Note: the PDK is modified. The flow below ran on IHP SG13G2 with a modified .lib file, in which the cells' delays, pin capacitances and power were randomly rescaled. The results are therefore not those of the original IHP SG13G2. The other PDK files (.lef, .gds, wire RC) are unchanged.

--- config.mk ---
export PLATFORM = ihp-sg13g2
export DESIGN_NAME = mul_err_sweep_ctrl
export DESIGN_NICKNAME = d
export VERILOG_FILES = /design/src/rtl/mul_err_sweep_ctrl.sv
export SDC_FILE = /design/constraint.sdc
export NUM_CORES = 1
export LEC_CHECK = 0
export ABC_AREA = 1
export BUFFER_PORTS_ARGS = -buffer_cell sg13g2_buf_2
export CORE_ASPECT_RATIO = 0.5
export CORE_MARGIN = 18
export CORE_UTILIZATION = 57
export DETAILED_ROUTE_END_ITERATION = 7
export HOLD_SLACK_MARGIN = 0.02
export LIB_FILES = /design/modified/sg13g2_stdcell_typ_1p20V_25C.lib
export PLACE_DENSITY_LB_ADDON = 0.25
export SKIP_LAST_GASP = 1
export SYNTH_ARGS = -nofsm -noshare
export SYNTH_HDL_FRONTEND = slang
export SYNTH_SLANG_ARGS = --single-unit
--- constraint.sdc ---
create_clock -name clk -period 9.2 [get_ports clk]
set_clock_uncertainty 0.2 [all_clocks]
set_input_delay 1.84 -clock clk [delete_from_list [all_inputs] [get_ports clk]]
set_output_delay 1.84 -clock clk [all_outputs]
set_load 0.05 [all_outputs]
--- src/rtl/mul_err_sweep_ctrl.sv ---
// Exhaustive error sweep sequencer for one W x W approximate multiplier instance.
// Drives every operand pair, compares the returned product and accumulates error stats.
module mul_err_sweep_ctrl #(
  parameter int unsigned W   = 6,
  parameter int unsigned LAT = 0
) (
  input  logic             clk,
  input  logic             rst,
  input  logic             start,
  input  logic             abort,
  output logic [W-1:0]     op_a,
  output logic [W-1:0]     op_b,
  input  logic [2*W-1:0]   app_p,
  output logic             busy,
  output logic             done,
  output logic             res_valid,
  output logic [2*W:0]     err_count,
  output logic [2*W-1:0]   max_err,
  output logic [4*W-1:0]   sum_err
);

  localparam int unsigned PW = 2 * W;
  localparam logic [PW-1:0] VecLast = '1;

  typedef enum logic [1:0] {StIdle, StRun, StDrain, StDone} state_e;

  state_e          state_q, state_d;
  logic [PW-1:0]   vec_q;
  logic            cmp_busy_q;
  logic            res_valid_q;
  logic [PW:0]     err_count_q;
  logic [PW-1:0]   max_err_q;
  logic [2*PW-1:0] sum_err_q;

  logic            run_v;
  logic            flush;
  logic [PW-1:0]   prod;
  logic [PW-1:0]   exact;
  logic            cmp_v;
  logic            dl_busy;
  logic [PW-1:0]   err;

  assign op_a  = vec_q[PW-1:W];
  assign op_b  = vec_q[W-1:0];
  assign run_v = (state_q == StRun);
  assign flush = abort && ((state_q == StRun) || (state_q == StDrain));
  assign prod  = PW'(op_a) * PW'(op_b);

  // Exact product travels alongside the multiplier latency so each compare sees its own vector.
  if (LAT == 0) begin : g_no_dl
    assign exact   = prod;
    assign cmp_v   = run_v;
    assign dl_busy = 1'b0;
  end else begin : g_dl
    logic [PW-1:0]  dl_p_q [LAT];
    logic [LAT-1:0] dl_v_q;

    always_ff @(posedge clk) begin
      if (rst || flush) begin
        dl_v_q <= '0;
        for (int i = 0; i < LAT; i++) dl_p_q[i] <= '0;
      end else begin
        dl_p_q[0] <= prod;
        dl_v_q[0] <= run_v;
        for (int i = 1; i < LAT; i++) begin
          dl_p_q[i] <= dl_p_q[i-1];
          dl_v_q[i] <= dl_v_q[i-1];
        end
      end
    end

    assign exact   = dl_p_q[LAT-1];
    assign cmp_v   = dl_v_q[LAT-1];
    assign dl_busy = |dl_v_q;
  end

  assign err = (exact >= app_p) ? (exact - app_p) : (app_p - exact);

  always_ff @(posedge clk) begin
    if (rst) begin
      state_q <= StIdle;
    end else begin
      state_q <= state_d;
    end
  end

  always_comb begin
    state_d = state_q;
    unique case (state_q)
      StIdle: begin
        if (start) state_d = StRun;
      end
      StRun: begin
        if (abort) begin
          state_d = StIdle;
        end else if (vec_q == VecLast) begin
          state_d = StDrain;
        end
      end
      StDrain: begin
        if (abort) begin
          state_d = StIdle;
        end else if (!dl_busy && !cmp_v && !cmp_busy_q) begin
          state_d = StDone;
        end
      end
      StDone: state_d = StIdle;
      default: state_d = StIdle;
    endcase
  end

  always_comb begin
    busy = (state_q == StRun) || (state_q == StDrain);
    done = (state_q == StDone);
  end

  always_ff @(posedge clk) begin
    if (rst) begin
      vec_q       <= '0;
      cmp_busy_q  <= 1'b0;
      res_valid_q <= 1'b0;
      err_count_q <= '0;
      max_err_q   <= '0;
      sum_err_q   <= '0;
    end else begin
      cmp_busy_q <= cmp_v && !flush;
      if ((state_q == StIdle) && start) begin
        vec_q       <= '0;
        res_valid_q <= 1'b0;
        err_count_q <= '0;
        max_err_q   <= '0;
        sum_err_q   <= '0;
      end
      // The operand register doubles as the vector counter; it parks at zero outside RUN.
      if (state_q == StRun) begin
        vec_q <= (flush || (vec_q == VecLast)) ? '0 : vec_q + PW'(1);
      end
      if (cmp_v && !flush) begin
        if (err != '0) err_count_q <= err_count_q + (PW + 1)'(1);
        if (err > max_err_q) max_err_q <= err;
        sum_err_q <= sum_err_q + (2 * PW)'(err);
      end
      if (state_d == StDone) res_valid_q <= 1'b1;
    end
  end

  assign res_valid = res_valid_q;
  assign err_count = err_count_q;
  assign max_err   = max_err_q;
  assign sum_err   = sum_err_q;

endmodule

--- ihp-sg13g2_excerpts/config.mk ---
# Excerpt of ihp-sg13g2/config.mk
# A value set with ?= is a default, which the design's own settings replace.
export DONT_USE_CELLS += \
sg13g2_lgcp_1 \
sg13g2_sighold \
sg13g2_slgcp_1 \
sg13g2_dfrbp_2
export MIN_ROUTING_LAYER    ?= Metal2
export MAX_ROUTING_LAYER    ?= Metal5
--- ihp-sg13g2_excerpts/tech.lef ---
# Excerpt of ihp-sg13g2/lef/sg13g2_tech.lef
LAYER Metal1
  TYPE ROUTING ;
  DIRECTION HORIZONTAL ;
  PITCH 0.42 ;
  WIDTH 0.16 ;
END Metal1
LAYER Metal2
  TYPE ROUTING ;
  DIRECTION VERTICAL ;
  PITCH 0.48 ;
  WIDTH 0.20 ;
END Metal2
LAYER Metal3
  TYPE ROUTING ;
  DIRECTION HORIZONTAL ;
  PITCH 0.42 ;
  WIDTH 0.20 ;
END Metal3
LAYER Metal4
  TYPE ROUTING ;
  DIRECTION VERTICAL ;
  PITCH 0.48 ;
  WIDTH 0.20 ;
END Metal4
LAYER Metal5
  TYPE ROUTING ;
  DIRECTION HORIZONTAL ;
  PITCH 0.42 ;
  WIDTH 0.20 ;
END Metal5
# Excerpt of ihp-sg13g2/lef/sg13g2_stdcell.lef
SITE CoreSite
  CLASS CORE ;
  SIZE 0.48 BY 3.78 ;
END CoreSite
--- ihp-sg13g2_excerpts/setRC.tcl ---
# Excerpt of ihp-sg13g2/setRC.tcl
# Resistance in kohm and capacitance in pF, per um of wire. Final timing uses extracted values instead.
set_layer_rc -layer Metal2 -resistance 2.53519E-03 -capacitance 1.69121E-04
set_layer_rc -layer Metal3 -resistance 1.54329E-03 -capacitance 1.82832E-04
set_layer_rc -layer Metal4 -resistance 6.31424E-04 -capacitance 1.66454E-04
set_layer_rc -layer Metal5 -resistance 6.84051E-04 -capacitance 8.57431E-05
set_wire_rc -signal -resistance 2.07259E-03 -capacitance 1.73072E-04
set_wire_rc -clock -resistance 2.48603E-03 -capacitance 1.44812E-04
--- ihp-sg13g2_excerpts/modified/cells.lib ---
/* Modified .lib (not the original IHP SG13G2 values) */
/* Excerpt of the modified library that the flow read. Cells: for some kinds of gate, the type with
   the most total area after synthesis (run 1). It also covers part of the worst setup path after
   layout (run 1). Some of that path's arcs have their delay table, with only the index points near
   the path's slews and loads. Where several tables fit an arc's edges, the slowest sets its delay;
   tables that set no delay on this path are left out. Further tables are examples, with their first
   few index points only. Other cells, attributes and tables are omitted. */
/* /design/modified/sg13g2_stdcell_typ_1p20V_25C.lib (modified) */
library (sg13g2_stdcell_typ_1p20V_25C) {
  delay_model : table_lookup;
  capacitive_load_unit (1,pf);
  leakage_power_unit : "1pW";
  time_unit : "1ns";
  voltage_unit : "1V";
  input_threshold_pct_fall : 50;
  input_threshold_pct_rise : 50;
  nom_voltage : 1.2;
  output_threshold_pct_fall : 50;
  output_threshold_pct_rise : 50;
  slew_lower_threshold_pct_fall : 20;
  slew_lower_threshold_pct_rise : 20;
  slew_upper_threshold_pct_fall : 80;
  slew_upper_threshold_pct_rise : 80;
  power_lut_template (POWER_7x7ds1) {
    variable_1 : input_transition_time;
    variable_2 : total_output_net_capacitance;
  }
  lu_table_template (TIMING_DELAY_7x7ds1) {
    variable_1 : input_net_transition;
    variable_2 : total_output_net_capacitance;
  }
  power_lut_template (passive_POWER_7x1ds1) {
    variable_1 : input_transition_time;
  }
  cell (sg13g2_a21oi_1) {
    area : 9.072;
    cell_leakage_power : 149.965;
    pin (Y) {
      direction : "output";
      function : "!((A1*A2)+B1)";
      timing () {
        related_pin : "B1";
        timing_sense : negative_unate;
        timing_type : combinational;
        when : "(A1 * !A2)";
        cell_fall (TIMING_DELAY_7x7ds1) {
          index_1 ("0.0966, 0.174");
          index_2 ("0.001, 0.0234, 0.039");
          values ( \
            "0.0370007, 0.101239, 0.132957", \
            "0.0467396, 0.130216, 0.167401" \
          );
        }
      }
    }
    pin (A1) {
      direction : "input";
      capacitance : 0.00274267;
    }
    pin (A2) {
      direction : "input";
      capacitance : 0.00277504;
    }
    pin (B1) {
      direction : "input";
      capacitance : 0.00261924;
    }
  }
  cell (sg13g2_and2_1) {
    area : 9.072;
    cell_leakage_power : 266.963;
    pin (X) {
      direction : "output";
      function : "(A*B)";
      timing () {
        related_pin : "A";
        timing_sense : positive_unate;
        timing_type : combinational;
        cell_rise (TIMING_DELAY_7x7ds1) {
          index_1 ("0.0186, 0.0966");
          index_2 ("0.001, 0.0234, 0.039");
          values ( \
            "0.0603307, 0.122925, 0.162694", \
            "0.0896234, 0.153103, 0.192804" \
          );
        }
      }
    }
    pin (A) {
      direction : "input";
      capacitance : 0.00335618;
    }
    pin (B) {
      direction : "input";
      capacitance : 0.00334768;
    }
  }
  cell (sg13g2_buf_2) {
    area : 9.072;
    pin (X) {
      direction : "output";
      function : "A";
      timing () {
        related_pin : "A";
        timing_sense : positive_unate;
        timing_type : combinational;
        cell_rise (TIMING_DELAY_7x7ds1) {
          index_1 ("0.0186, 0.0966");
          index_2 ("0.001, 0.0468, 0.078");
          values ( \
            "0.0510222, 0.114844, 0.15467", \
            "0.0850926, 0.149898, 0.18968" \
          );
        }
      }
    }
    pin (A) {
      direction : "input";
      capacitance : 0.00332646;
    }
  }
  cell (sg13g2_buf_8) {
    area : 23.5872;
    cell_leakage_power : 1115.23;
    pin (X) {
      direction : "output";
      function : "A";
    }
    pin (A) {
      direction : "input";
      capacitance : 0.0108785;
    }
  }
  cell (sg13g2_dfrbpq_1) {
    area : 48.9888;
    cell_leakage_power : 735.143;
    pin (Q) {
      direction : "output";
      function : "IQ";
      timing () {
        related_pin : "CLK";
        timing_sense : non_unate;
        timing_type : rising_edge;
        cell_rise (TIMING_DELAY_7x7ds1) {
          index_1 ("0.0186, 0.0966");
          index_2 ("0.001, 0.0234, 0.039");
          values ( \
            "0.140681, 0.1994, 0.238385", \
            "0.174495, 0.233732, 0.272821" \
          );
        }
      }
    }
    pin (CLK) {
      direction : "input";
      capacitance : 0.0034344;
      internal_power () {
        rise_power (passive_POWER_7x1ds1) {
          index_1 ("0.0186, 0.0966, 0.174");
          values ( \
            "0.00695948, 0.00671611, 0.00673275" \
          );
        }
      }
    }
    pin (D) {
      direction : "input";
      capacitance : 0.00176033;
    }
    pin (RESET_B) {
      direction : "input";
      capacitance : 0.00630746;
    }
    ff (IQ,IQN) {
      clear : "RESET_B'";
      clocked_on : "CLK";
      next_state : "D";
    }
  }
  cell (sg13g2_inv_1) {
    area : 5.4432;
    cell_leakage_power : 118.446;
    pin (Y) {
      direction : "output";
      function : "!(A)";
      timing () {
        related_pin : "A";
        timing_sense : negative_unate;
        timing_type : combinational;
        cell_fall (TIMING_DELAY_7x7ds1) {
          index_1 ("0.0186, 0.0966, 0.174, 0.3294");
          index_2 ("0.001, 0.0234");
          values ( \
            "0.0302234, 0.109665", \
            "0.06032, 0.179132", \
            "0.0766183, 0.23088", \
            "0.0972315, 0.308317" \
          );
        }
      }
      internal_power () {
        related_pin : "A";
        rise_power (POWER_7x7ds1) {
          index_1 ("0.0186, 0.0966, 0.174");
          index_2 ("0.001, 0.0234, 0.039");
          values ( \
            "0.00135135, 0.00173775, 0.00173244", \
            "0.00135095, 0.00152266, 0.00159088", \
            "0.00151425, 0.00147308, 0.0015143" \
          );
        }
      }
    }
    pin (A) {
      direction : "input";
      capacitance : 0.00298215;
    }
  }
  cell (sg13g2_nand2_1) {
    area : 7.2576;
    cell_leakage_power : 164.116;
    pin (Y) {
      direction : "output";
      function : "!(A*B)";
      timing () {
        related_pin : "A";
        timing_sense : negative_unate;
        timing_type : combinational;
        cell_rise (TIMING_DELAY_7x7ds1) {
          index_1 ("0.0186, 0.0966");
          index_2 ("0.001, 0.0234");
          values ( \
            "0.0222636, 0.0851231", \
            "0.0428315, 0.126923" \
          );
        }
      }
      internal_power () {
        related_pin : "B";
        rise_power (POWER_7x7ds1) {
          index_1 ("0.0186, 0.0966, 0.174");
          index_2 ("0.001, 0.0234");
          values ( \
            "0.00209078, 0.00224892", \
            "0.00192727, 0.00210301", \
            "0.00205197, 0.00203692" \
          );
        }
      }
    }
    pin (A) {
      direction : "input";
      capacitance : 0.00277049;
    }
    pin (B) {
      direction : "input";
      capacitance : 0.002859;
    }
  }
  cell (sg13g2_nor2_1) {
    area : 7.2576;
    cell_leakage_power : 189.895;
    pin (Y) {
      direction : "output";
      function : "!(A+B)";
    }
    pin (A) {
      direction : "input";
      capacitance : 0.00370963;
    }
    pin (B) {
      direction : "input";
      capacitance : 0.00356125;
    }
  }
  cell (sg13g2_nor3_1) {
    area : 9.072;
    pin (Y) {
      direction : "output";
      function : "!(A+B+C)";
      timing () {
        related_pin : "C";
        timing_sense : negative_unate;
        timing_type : combinational;
        cell_rise (TIMING_DELAY_7x7ds1) {
          index_1 ("0.0186, 0.0966");
          index_2 ("0.001, 0.0234, 0.039");
          values ( \
            "0.0560694, 0.261021, 0.400367", \
            "0.0815266, 0.291026, 0.430919" \
          );
        }
      }
    }
    pin (A) {
      direction : "input";
      capacitance : 0.0036734;
    }
    pin (B) {
      direction : "input";
      capacitance : 0.00368716;
    }
    pin (C) {
      direction : "input";
      capacitance : 0.00353649;
    }
  }
  cell (sg13g2_o21ai_1) {
    area : 9.072;
    cell_leakage_power : 143.103;
    pin (Y) {
      direction : "output";
      function : "!((A1+A2)*B1)";
      timing () {
        related_pin : "A2";
        timing_sense : negative_unate;
        timing_type : combinational;
        cell_rise (TIMING_DELAY_7x7ds1) {
          index_1 ("0.0186, 0.0966, 0.174, 0.3294");
          index_2 ("0.001, 0.0234, 0.039");
          values ( \
            "0.0701806, 0.259637, 0.388483", \
            "0.105477, 0.30239, 0.431659", \
            "0.13025, 0.344154, 0.473948", \
            "0.165991, 0.42179, 0.559234" \
          );
        }
      }
    }
    pin (A1) {
      direction : "input";
      capacitance : 0.00300068;
    }
    pin (A2) {
      direction : "input";
      capacitance : 0.00297313;
    }
    pin (B1) {
      direction : "input";
      capacitance : 0.00285657;
    }
  }
  cell (sg13g2_or2_1) {
    area : 9.072;
    cell_leakage_power : 193.024;
    pin (X) {
      direction : "output";
      function : "(A+B)";
      timing () {
        related_pin : "B";
        timing_sense : positive_unate;
        timing_type : combinational;
        cell_fall (TIMING_DELAY_7x7ds1) {
          index_1 ("0.0186, 0.0966, 0.174");
          index_2 ("0.001, 0.0234");
          values ( \
            "0.073974, 0.129684", \
            "0.10146, 0.157914", \
            "0.120955, 0.178711" \
          );
        }
      }
    }
    pin (A) {
      direction : "input";
      capacitance : 0.00281437;
    }
    pin (B) {
      direction : "input";
      capacitance : 0.00261872;
    }
  }
  cell (sg13g2_tiehi) {
    area : 7.2576;
    cell_leakage_power : 102.777;
    pin (L_HI) {
      direction : "output";
      function : "1";
    }
  }
  cell (sg13g2_xor2_1) {
    area : 14.5152;
    cell_leakage_power : 240.262;
    pin (X) {
      direction : "output";
      function : "(A^B)";
      timing () {
        related_pin : "A";
        timing_sense : non_unate;
        timing_type : combinational;
        cell_rise (TIMING_DELAY_7x7ds1) {
          index_1 ("0.0186, 0.0966, 0.174");
          index_2 ("0.001, 0.0234");
          values ( \
            "0.0857403, 0.278374", \
            "0.127516, 0.3267", \
            "0.153081, 0.36738" \
          );
        }
      }
    }
    pin (A) {
      direction : "input";
      capacitance : 0.00517074;
    }
    pin (B) {
      direction : "input";
      capacitance : 0.00462205;
    }
  }
}
(results with the modified .lib)
The excerpt's cells in the synthesized netlist (run 1)
{ "synth_cell_usage": {"columns": ["cell_type", "count", "total_area_um2"], "rows": [
  ["dfrbpq_1", 65, 3184.3],
  ["nand2_1", 181, 1313.6],
  ["inv_1", 147, 800.2],
  ["nor2_1", 100, 725.8],
  ["a21oi_1", 68, 616.9],
  ["o21ai_1", 54, 489.9],
  ["nor3_1", 27, 244.9],
  ["xor2_1", 12, 174.2],
  ["buf_8", 7, 165.1],
  ["and2_1", 12, 108.9],
  ["or2_1", 5, 45.4],
  ["buf_2", 2, 18.1],
  ["tiehi", 1, 7.3],
  ["other types (22)", 271, 2813.3],
  ["total", 952, 10707.8]
]} }

Slew, load and delay along the final worst setup path (run 1)
Extracted parasitics: loads include the wires, and delays are computed at the effective capacitance, not at the whole load.
{ "layout_path_start": {"kind": "input -> register", "port_arrival_ns": 1.8400} }
{ "layout_arcs": {"columns": ["cell_type", "pins", "edges", "wire_delay_in_ns", "input_slew_ns", "output_load_pF", "cell_delay_ns"], "rows": [
  ["buf_2", "A->X", "rise->rise", 0.0001, 0.0001, 0.0085, 0.0533],
  ["inv_1", "A->Y", "rise->fall", 0.0001, 0.0252, 0.0027, 0.0391],
  ["a21oi_1", "B1->Y", "fall->rise", 0.0000, 0.0245, 0.0109, 0.0885],
  ["inv_1", "A->Y", "rise->fall", 0.0001, 0.0978, 0.0097, 0.1069],
  ["a21oi_1", "A2->Y", "fall->rise", 0.0000, 0.0754, 0.0116, 0.1171],
  ["a21oi_1", "A2->Y", "rise->fall", 0.0001, 0.1013, 0.0092, 0.0938],
  ["a21o_1", "A2->X", "fall->fall", 0.0000, 0.0645, 0.0077, 0.1163],
  ["nand2_1", "B->Y", "fall->rise", 0.0000, 0.0339, 0.0033, 0.0377],
  ["nand3_1", "A->Y", "rise->fall", 0.0000, 0.0361, 0.0069, 0.0847],
  ["nand3_1", "A->Y", "fall->rise", 0.0001, 0.0805, 0.0042, 0.0546],
  ["a21oi_1", "A2->Y", "rise->fall", 0.0000, 0.0572, 0.0078, 0.0738],
  ["nand2_1", "B->Y", "fall->rise", 0.0001, 0.0625, 0.0063, 0.0572],
  ["[10 not listed]", null, null, null, null, null, null],
  ["or2_1", "B->X", "fall->fall", 0.0002, 0.0470, 0.0172, 0.1243],
  ["o21ai_1", "A2->Y", "fall->rise", 0.0001, 0.0599, 0.0087, 0.1556],
  ["nand2_2", "A->Y", "rise->fall", 0.0001, 0.1454, 0.0168, 0.1011],
  ["nand2_1", "A->Y", "fall->rise", 0.0002, 0.0777, 0.0070, 0.0588],
  ["nand3_1", "B->Y", "rise->fall", 0.0000, 0.0469, 0.0073, 0.0997],
  ["nor3_1", "C->Y", "fall->rise", 0.0001, 0.0834, 0.0074, 0.1365],
  ["nand2_1", "A->Y", "rise->fall", 0.0001, 0.1355, 0.0081, 0.0965],
  ["o21ai_1", "A2->Y", "fall->rise", 0.0001, 0.0728, 0.0220, 0.2771],
  ["nand2_2", "A->Y", "rise->fall", 0.0003, 0.2934, 0.0296, 0.1788],
  ["buf_1", "A->X", "fall->fall", 0.0001, 0.1452, 0.0396, 0.1745],
  ["o21ai_1", "A2->Y", "fall->rise", 0.0004, 0.1167, 0.0038, 0.1368],
  ["a21oi_1", "B1->Y", "rise->fall", 0.0000, 0.1036, 0.0031, 0.0440]
]} }
{ "layout_path_end": {"t_arrival_ns": 5.2468, "required_time_ns": 9.1820, "path_slack_ns": 3.9352} }

(results with the modified .lib)
==> results of run 1 <==
==> path summary, 6_finish.rpt <==
path                                 start    endpoint  slack, ps  cells after the start
worst min register to register  max_err[1]  max_err[1]         90                      2
worst max-delay path              app_p[0]  max_err[1]       3940                     34
worst min-delay path            max_err[1]  max_err[1]         90                      2
worst max register to register    vec_q[4]  max_err[1]       4170                     36
==> critical path: cells and delay by family <==
family,cells,cell delay [ps]
compound gates,13,1510
simple gates,15,1290
buf+inv,6,590
==> synth_stat cells <==
cell type  number  area, µm²
nand2_1       181       1314
inv_1         147      800.2
nor2_1        100      725.8
a21oi_1        68      616.9
nand3_1        66      598.8
dfrbpq_1       65       3184
o21ai_1        54      489.9
nand2_2        34      370.1
nor3_1         27      244.9
a22oi_1        21      227.8
nand2b_1       21      190.5
inv_2          19      137.9
buf_1          15      108.9
nor2_2         15      163.3
nor2b_1        14      127.0
a21oi_2        13      188.7
and2_1         12      108.9
xor2_1         12      174.2
a221oi_1       11      159.7
xnor2_1        11      159.7
nand3b_1        8      101.6
buf_8           7      165.1
nand4_1         7      76.20
or2_1           5      45.36
inv_4           4      43.55
a21o_1          3      38.10
and3_1          2      25.40
and4_1          2      29.03
buf_2           2      18.14
buf_4           1      14.52
nor2b_2         1      12.70
nor3_2          1      16.33
nor4_1          1      10.89
or3_1           1      12.70
tiehi           1      7.258
==> routing by layer <==
metal	GRT usage	vias up	wire, µm
Metal5	0	-	39
Metal4	0.003895	7	1010
Metal1	-	3380	-
Metal3	0.1498	182	9128
Metal2	0.2490	2728	12000
==> power breakdown <==
part	switching [mW]	internal, mW	total [mW]
sequential	0.00320	0.245	0.249
clock	0.132	0.263	0.396
combinational	0.0478	0.0174	0.0655
==> cell type report <==
class                      instances  area share
timing repair buffer             107     0.07259
tie                               65     0.03723
inverter                         170     0.07746
clock buffer                      32     0.06987
sequential                        65      0.2513
multi-input combinational        691      0.4916
==> registers in the layout, summed over array words and instances (netlist names) <==
register,cells
sum_err,24
err_count,13
max_err,12
vec_q,12
state_q,2
cmp_busy_q,1
res_valid,1
==> cells by family (layout without fill, tap and decap cells) <==
family                 after synthesis  after routing  share of synthesized area
other                                1             65                  0.0006778
flip-flops                          65             65                     0.2974
buffers and inverters              195            309                     0.1203
AND/OR/NAND/NOR                    498            498                     0.3897
AO/OA/AOI/OAI                      170            170                     0.1607
XOR/XNOR                            23             23                    0.03118
==> metrics by stage <==
step | instances | power [mW]
after floorplan | 1016 | 0.2968
after global placement | 1098 | 0.3130
after detailed placement | 1098 | 0.3142
after CTS | 1130 | 0.7126
after global routing | 1130 | 0.7348
final | 1130 | 0.7096
==> key figures, run 1 <==
Final layout
  – Fin util: 0.6932
  – Commonest non-fill, non-tap cells in the layout: nand2_1 (181), inv_1 (147), nor2_1 (100), buf_2 (94), a21oi_1 (68)
  – Nets: 1133
  – Commonest non-fill, non-tap cell in the layout: nand2_1
  – FF+latch area: 3184 µm²
  – Multi-input gate area: 6229 µm²
  – Area grow syn2layout: 18.33%
  – Fillcell total: 991
  – Design area: 12670 µm²
  – Share of layout cells above drive strength 1: 0.1752
  – Diode count: 0

Placement
  – Setup slack after placement: 3696 ps
  – RePlAce Congestion: 0.4855
  – Post-DP HPWL: 17970 µm
  – IO Port Bufs: 79
  – DP Area: 11790 µm²

Routing
  – DR DRC count: 0
  – Iter 0 DRT Violations: 509
  – Via count: 6297
  – Avg Vias per Cell: 5.573
  – Antenna-violating nets left: 0
  – TritonRoute pass-1 iters: 5
  – Overall routed net length: 22180 µm
  – Drt wl/cell: 19.63 µm

Hold path
  – HP Class: flop to flop

Critical path
  – Worst setup EP type: flop
  – CP max stage delay: 280 ps
  – Startpoint Class: input pin
  – WP data arrival: 5250 ps
  – CP required: 9180 ps
  – Critical path class: input pin to flop
  – CP Max Fanout: 8
  – CP max stage cell: o21ai_1

Timing
  – Rel. slew slack: 0.8274
  – RSZ-0062 raised after global routing: no
  – Slew of the pin with the lowest slew margin: 432.7 ps
  – Fin crit share: 0.5723
  – Max-slew violations: 0
  – WHS: 86.79 ps
  – TNS Setup: 0 ps
  – Final hold viol count: 0
  – Pins over their fanout limit: 1
  – # setup viols final: 0
  – PnR worst setup slack: 3935 ps
  – F_max: 0.1899 GHz
  – Final min period: 5265 ps

Status
  – Failing checks: max-fanout violations
  – Outcome: finished with violations

Synth
  – Post-Syn Area: 10710 µm²
  – Seq cells post-synth: 65
  – Warnings, synthesis: 1
  – Register area share after synthesis: 0.2974
  – Synthesized area per cell: 11.25 µm²
  – Yosys cell types: 35
  – Mapped Cells: 952

Floorplanning
  – Initial Util: 0.5858
  – Tapcells: 0
  – Top Ports: 80
  – CORE AREA: 18280 µm²
  – Die Span X: 229.8 µm
  – Rows: 25
  – Die Y: 132.9 µm
  – Full die area: 30550 µm²

Global route
  – Largest net degree at the start of global routing: 17
  – Gr usage total: 0.09788
  – First-pass GRT wire length: 36010 µm
  – Vias in the first global route: 6013
  – Initial antenna violation count: 0
  – Grt total ovfl: 0

CTS
  – Clk Latency, worst-skew pair: 300 ps
  – Reg clk slew, reported paths: 30 ps
  – CTS tree: done
  – CTS Hold Buffers Added: 0
  – Clk root buf: buf_8
  – Post-CTS setup buffer count: 0
  – CTS Buffer Depth: 2
  – CTS Buf Count: 17
  – H-tree Lvls: 4
  – Clock sinks: 65
  – Post-CTS resize count: 0

Power and ir drop
  – PwrDens: 56.00 nW/µm²
  – Static Leak: 703.7 nW
  – VDD IR max: 1399 µV

Run
  – Max-cap viol count: 0
(Power assumes the default switching activity.)
==> run 2, diff against run 1 <==
==> constraint.sdc (replaced) <==
create_clock -name clk -period 4.9 [get_ports clk]
set_clock_uncertainty 0.2 [all_clocks]
set_input_delay 0.98 -clock clk [delete_from_list [all_inputs] [get_ports clk]]
set_output_delay 0.98 -clock clk [all_outputs]
set_load 0.05 [all_outputs]
(results with the modified .lib)
==> run 2 against run 1 <==
  * Core utilization grew 3.0 points
  * Hold slack about the same
  * The run still ends with max-fanout violations unresolved
  * Register-to-register slack worse by 3900 ps
  * Worst setup slack got worse by 3700 ps
  * Largest power group unchanged
==> key figures, run 2 (synthesis results as in run 1) <==
Hold path
  – HP Class: flop to flop
  – Hold Path End: max_err[1]
  – Hold depth: 2 (unchanged)
  – Min-delay src: max_err[1]

Floorplanning
  – Die Y: 132.9 µm (unchanged)
  – Rows: 25 (unchanged)
  – Full die area: 30550 µm² (unchanged)
  – Top Ports: 80 (unchanged)
  – Die Span X: 229.8 µm (unchanged)
  – Tapcells: 0 (unchanged)
  – CORE AREA: 18280 µm² (unchanged)
  – Initial Util: 0.5858 (unchanged)

Timing
  – Final min period: 4640 ps
  – # setup viols final: 0 (unchanged)
  – Rel. slew slack: 0.8451 (+0.01765)
  – Fin crit share: 0.9469
  – Slew of the pin with the lowest slew margin: 388.5 ps (-44.24 ps)
  – PnR worst setup slack: 260.3 ps (-3675 ps)
  – F_max: 0.2155 GHz
  – Final hold viol count: 0 (unchanged)
  – Max-slew violations: 0 (unchanged)
  – Pins over their fanout limit: 1 (unchanged)
  – WHS: 87.12 ps (+0.3347 ps)

Power and ir drop
  – Combinational Power Share: 0.097 (+0.005)
  – PwrDens: 102.0 nW/µm² (+82%)
  – Clock group share of total power: 0.556 (-0.002)
  – Pwr Total: 1.347 mW (+90%)
  – Sw Ratio: 0.2640 (+0.005458)
  – VDD IR max: 5867 µV (+320%)
  – Int Power: 991.0 µW (+89%)
  – Static Leak: 666.1 nW (-5.3%)
  – Reg power frac: 0.347 (-0.003)
  – Net switching power: 355.7 µW (+94%)

Placement
  – Setup slack after placement: 157.1 ps (-3539 ps)
  – Post-DP HPWL: 18300 µm (+1.9%)
  – RePlAce Congestion: 0.4970 (+2.4%)
  – DP Area: 11790 µm² (about the same)
  – IO Port Bufs: 79 (unchanged)

Final layout
  – Fillcell total: 942 (-4.9%)
  – Design area: 13210 µm² (+4.3%)
  – Commonest non-fill, non-tap cells in the layout: nand2_1 (175), inv_1 (140), buf_2 (103), nor2_1 (94)
  – Fin util: 0.7228 (+0.02958)
  – Commonest non-fill, non-tap cell in the layout: nand2_1
  – Multi-input gate area: 6291 µm² (+0.99%)
  – Nets: 1184 (+4.5%)
  – Diode count: 0 (unchanged)
  – Area grow syn2layout: 23.38%
  – FF+latch area: 3201 µm² (+0.51%)
  – Share of layout cells above drive strength 1: 0.2049 (+0.02969)
  – Max reg flops: 24 (unchanged)

Critical path
  – Critical path class: flop to flop
  – WP data arrival: 4640 ps (-610 ps)
  – CP max stage delay: 220 ps (-60 ps)
  – CP max stage cell: dfrbpq_2
  – Worst r2r dst: sum_err[21]
  – CP Max Fanout: 7 (-1)
  – Startpoint Class: flop
  – R2R setup slack: 260 ps (-3910 ps)
  – R2R depth: 45 (+25%)
  – CP dominant cell by count: nand2_2
  – Worst setup EP type: flop
  – FF-to-FF Start: vec_q[8]
  – CP required: 4900 ps (-4280 ps)

Global route
  – Largest net degree at the start of global routing: 17 (unchanged)
  – Initial antenna violation count: 0 (unchanged)
  – Vias in the first global route: 6228 (+3.6%)
  – Grt total ovfl: 0 (unchanged)
  – Gr usage total: 0.1011 (+0.003184)
  – First-pass GRT wire length: 36830 µm (+2.3%)

CTS
  – CTS Buffer Depth: 2 (unchanged)
  – CTS tree: done
  – CTS Buf Count: 17 (unchanged)
  – H-tree Lvls: 4 (unchanged)
  – Clk Latency, worst-skew pair: 300 ps (about the same)
  – Clock sinks: 65 (unchanged)
  – Reg clk slew, reported paths: 30 ps (about the same)
  – Clk root buf: buf_8
  – CTS Hold Buffers Added: 0 (unchanged)

Status
  – Failing checks: max-fanout violations
  – Outcome: finished with violations

Routing
  – Iter 0 DRT Violations: 546 (+7.3%)
  – DR DRC count: 0 (unchanged)
  – Avg Vias per Cell: 5.684 (+2.0%)
  – Via count: 6713 (+6.6%)
  – Antenna-violating nets left: 0 (unchanged)
  – Overall routed net length: 23920 µm (+7.9%)
  – Drt wl/cell: 20.26 µm (+3.2%)
  – TritonRoute pass-1 iters: 4 (-1)

Run
  – Max-cap viol count: 0 (unchanged)
==> run 2: cell types whose count changed in the layout (fill, tap and decap cells not counted), moves of 3 or more <==
cell	delta
buf_1	+38
buf_2	+9
dfrbpq_1	-9
dfrbpq_2	+9
inv_1	-7
nand2_1	-6
nand2_2	+6
nor2_1	-6
nor2_2	+6
inv_2	+5
buf_8	+3
==> run 2: what timing repair did <==
action                     4_1_cts  5_1_grt
resized for setup                0       40
setup buffers                    0       51
setup endpoints to repair        0       24
==> run 2: layout make-up <==
class | instances | area share
multi-input cells | 691 | 0.4761
flip-flops and latches | 65 | 0.2422
repair buffers | 158 | 0.1031
inverters | 170 | 0.07580
clock buffers | 32 | 0.06701
tie cells | 65 | 0.03570
==> run 2: power groups by stage <==
stage	clock network [mW]	registers, mW	logic (mW)
6_report	0.750	0.467	0.131
5_1_grt	0.788	0.468	0.144
3_3_place_gp	0	0.470	0.117
2_1_floorplan	0	0.483	0.0744
3_5_place_dp	0	0.470	0.120
4_1_cts	0.759	0.467	0.122
==> run 2: worst max-delay path by stage <==
stage	end	cells after the start	slack (ps)	from
6_report	sum_err[21]	45	260	vec_q[8]
3_3_place_gp	sum_err[19]	39	310	vec_q[4]
5_1_grt	sum_err[21]	44	-80	vec_q[8]
3_5_place_dp	sum_err[19]	45	160	vec_q[9]
2_1_floorplan	sum_err[21]	34	670	vec_q[4]
4_1_cts	sum_err[19]	45	120	vec_q[9]
==> run 2: critical path: cells and delay by family (launching register included) <==
kind	cells	cell delay, ps
buf+inv	5	450
flops	1	220
xor+xnor	1	210
simple gates	32	2760
compound gates	7	680
==> run 2: metrics by stage <==
step	setup TNS [ps]	std cells
floorplan	0	1016
global placement	0	1098
detailed placement	0	1098
CTS	0	1130
global route	-723.5	1181
finish	0	1181
==> run 2: routing by layer <==
| metal | global-route usage | routed length (µm) |
|---|---|---|
| Metal4 | 0.006059 | 1559 |
| Metal2 | 0.2617 | 12830 |
| Metal5 | 0 | 0 |
| Metal3 | 0.1495 | 9529 |
==> run 3, diff against run 2 <==
--- a/config.mk
+++ b/config.mk
@@ -5,8 +5,9 @@
 export SDC_FILE = /design/constraint.sdc
 export NUM_CORES = 1
 export LEC_CHECK = 0
-export ABC_AREA = 1
+export ABC_AREA = 0
 export BUFFER_PORTS_ARGS = -buffer_cell sg13g2_buf_2
+export CAP_MARGIN = 20
 export CORE_ASPECT_RATIO = 0.5
 export CORE_MARGIN = 18
 export CORE_UTILIZATION = 57
@@ -14,6 +15,7 @@
 export HOLD_SLACK_MARGIN = 0.02
 export LIB_FILES = /design/modified/sg13g2_stdcell_typ_1p20V_25C.lib
 export PLACE_DENSITY_LB_ADDON = 0.25
+export RECOVER_POWER = 50
 export SKIP_LAST_GASP = 1
 export SYNTH_ARGS = -nofsm -noshare
 export SYNTH_HDL_FRONTEND = slang
(results with the modified .lib)
==> run 3 against run 2 <==
  * Highest routed layer is now Metal5
  * Largest cell class unchanged
  * Hold slack better by 11 ps
  * Die area is 15% higher
  * First-iteration DRC count is 36% higher
  * The flow still finishes with violations (max-fanout violations)
==> key figures, run 3 <==
Synth
  – Warnings, synthesis: 1 (unchanged)
  – Yosys cell types: 36 (+2.9%)
  – Register area share after synthesis: 0.2497 (-0.04764)
  – Yosys top cell by area: dfrbpq_1
  – Synthesized area per cell: 12.36 µm² (+9.8%)
  – Post-synth top flop: dfrbpq_1
  – Post-Syn Area: 12750 µm² (+19%)
  – Post-synth top cells: nor2_1 (103), o21ai_1 (98), nand2_1 (92), a21oi_1 (69), dfrbpq_1 (65)
  – Count leader, synth: nor2_1
  – Top-area cell type share of the netlist area: 0.2497 (-0.04764)
  – Mapped Cells: 1032 (+8.4%)
  – Synth top area cells: dfrbpq_1 (25%), o21ai_1 (7.0%), xnor2_1 (6.6%)
  – Seq cells post-synth: 65 (unchanged)

Floorplanning
  – Die Y: 141.8 µm (+6.7%)
  – Tapcells: 0 (unchanged)
  – Full die area: 35090 µm² (+15%)
  – Rows: 27 (+8.0%)
  – Initial Util: 0.5916 (+0.005776)
  – Die Span X: 247.5 µm (+7.7%)
  – Top Ports: 80 (unchanged)
  – CORE AREA: 21560 µm² (+18%)

Global route
  – Initial antenna violation count: 0 (unchanged)
  – Grt total ovfl: 0 (unchanged)
  – Vias in the first global route: 7376 (+18%)
  – Largest net degree at the start of global routing: 17 (unchanged)
  – Gr usage total: 0.1066 (+0.005576)
  – First-pass GRT wire length: 45470 µm (+23%)

Run
  – Max-cap viol count: 0 (unchanged)

Status
  – Outcome: finished with violations
  – Failing checks: max-fanout violations

Critical path
  – R2R setup slack: 170 ps (-90 ps)
  – CP Max Fanout: 6 (-1)
  – Startpoint Class: input pin
  – FF-to-FF Start: vec_q[9]
  – WP data arrival: 4800 ps (+160 ps)
  – CP required: 4890 ps (about the same)
  – Critical Path Sink: sum_err[19]
  – Worst setup EP type: flop
  – Worst r2r dst: sum_err[19]
  – Crit. Startpoint: app_p[1]
  – R2R depth: 27 (-40%)
  – Critical path class: input pin to flop

Placement
  – IO Port Bufs: 79 (unchanged)
  – Post-DP HPWL: 22100 µm (+21%)
  – RePlAce Congestion: 0.4553 (-8.4%)
  – DP Area: 14070 µm² (+19%)

Timing
  – RSZ-0062 raised after global routing: yes
  – Final min period: 4806 ps (+166.6 ps)
  – Final hold viol count: 0 (unchanged)
  – Slew of the pin with the lowest slew margin: 723.6 ps (+335.1 ps)
  – # setup viols final: 0 (unchanged)
  – Max-slew violations: 0 (unchanged)
  – Rel. slew slack: 0.7114 (-0.1337)
  – Fin crit share: 0.9809 (+0.03401)
  – F_max: 0.2081 GHz (-3.5%)
  – Pins over their fanout limit: 1 (unchanged)
  – TNS Setup: 0 ps (unchanged)

Routing
  – Avg Vias per Cell: 6.257 (+10%)
  – Overall routed net length: 29010 µm (+21%)
  – Via count: 8028 (+20%)
  – DR DRC count: 0 (unchanged)
  – Iter 0 DRT Violations: 745 (+36%)
  – Drt wl/cell: 22.61 µm (+12%)
  – TritonRoute pass-1 iters: 6 (+2)
  – Antenna-violating nets left: 0 (unchanged)

CTS
  – Clk root buf: buf_8
  – Clk Latency, worst-skew pair: 300 ps (about the same)
  – CTS Buf Count: 17 (unchanged)
  – Reg clk slew, reported paths: 30 ps (about the same)
  – H-tree Lvls: 4 (unchanged)
  – CTS Buffer Depth: 2 (unchanged)
  – Clock sinks: 65 (unchanged)
  – CTS Hold Buffers Added: 0 (unchanged)
  – CTS tree: done

Power and ir drop
  – Static Leak: 790.7 nW (+19%)
  – PwrDens: 90.31 nW/µm² (-11%)
  – VDD IR max: 12780 µV (+120%)

Final layout
  – Fin util: 0.7130 (-0.009732)
  – Commonest non-fill, non-tap cell in the layout: buf_1
  – Nets: 1286 (+8.6%)
  – Area grow syn2layout: 20.53%
  – Design area: 15370 µm² (+16%)
  – Diode count: 0 (unchanged)
  – Share of layout cells above drive strength 1: 0.08807 (-0.1168)
  – Max reg flops: 24 (unchanged)
  – Commonest non-fill, non-tap cells in the layout: buf_1 (180), nor2_1 (103), o21ai_1 (98), nand2_1 (88), a21oi_1 (68)

Hold path
  – HP Class: flop to flop
## run 3: power breakdown
part           internal [mW]  switching [mW]
clock network          0.494           0.266
registers              0.462         0.00910
logic                 0.0486           0.108
## run 3: how the worst min path moves through the flow
stage                             from           end  slack (ps)  cells after the start
after floorplan             cmp_busy_q     res_valid          80                      3
after global placement       res_valid     res_valid          70                      2
after detailed placement  err_count[4]  err_count[4]          90                      2
after CTS                 err_count[4]  err_count[4]         100                      2
after global routing      err_count[4]  err_count[4]         120                      2
final                     err_count[4]  err_count[4]         100                      2
## run 3: repair_timing
item	CTS	global route
pin swaps	5	41
endpoints found under the setup margin	18	32
setup buffers	2	49
hold endpoints to repair	0	0
resized for setup	0	28
## run 3: cell families after synthesis
group,Yosys count,share of synthesized area
AO/OA/AOI/OAI,254,0.2064
multiplexers,35,0.04980
other,1,0.0005692
XOR/XNOR,80,0.09107
buffers and inverters,133,0.07343
flip-flops,65,0.2497
AND/OR/NAND/NOR,464,0.3290
## run 3: area by class of cell
class | instances | area [µm²]
Inverter | 60 | 330.2
Multi-Input combinational cell | 833 | 8704
Tie cell | 65 | 471.7
Fill cell | 1085 | 6185
Clock buffer | 32 | 885.4
Sequential cell | 65 | 3192
Timing Repair Buffer | 228 | 1787
## run 3: layer usage
layer | wire (µm) | GRT usage | part of all wire | vias up
Metal1 | - | - | - | 4045
Metal2 | 15520 | 0.2888 | 0.54 | 3629
Metal3 | 11690 | 0.1518 | 0.40 | 347
Metal4 | 1777 | 0.004511 | 0.061 | 7
Metal5 | 21 | 0 | 0.00072 | -
## run 3: worst max-delay path, stage by stage
cell and delay, ps:
buf_2 70, and2_1 70, a221oi_1 260, nor2_1 140, a221oi_1 180, nor2_1 170, nor3_1 210, nor4_2 80
o21ai_1 210, nand2_1 110, a221oi_1 160, nand3b_1 120, a21o_2 150, mux2_1 230, xor2_1 160, buf_2 120
nor2_2 110, or4_1 130, nand3_1 90, a221oi_1 230, o21ai_1 200, buf_1 100, a22oi_1 90, buf_4 130
buf_2 90, a21oi_2 50, mux2_1 160
## run 3: metrics by stage
step                hold slack (ps)  power, mW  instances  setup WS (ps)
finish                        97.88      1.388       1283          93.70
global route                  120.3      1.437       1283         -145.0
CTS                           102.2      1.394       1234          15.73
detailed placement            92.79     0.6242       1200         -143.8
global placement              71.20     0.6197       1200          22.98
floorplan                     78.23     0.5817       1096          2.059
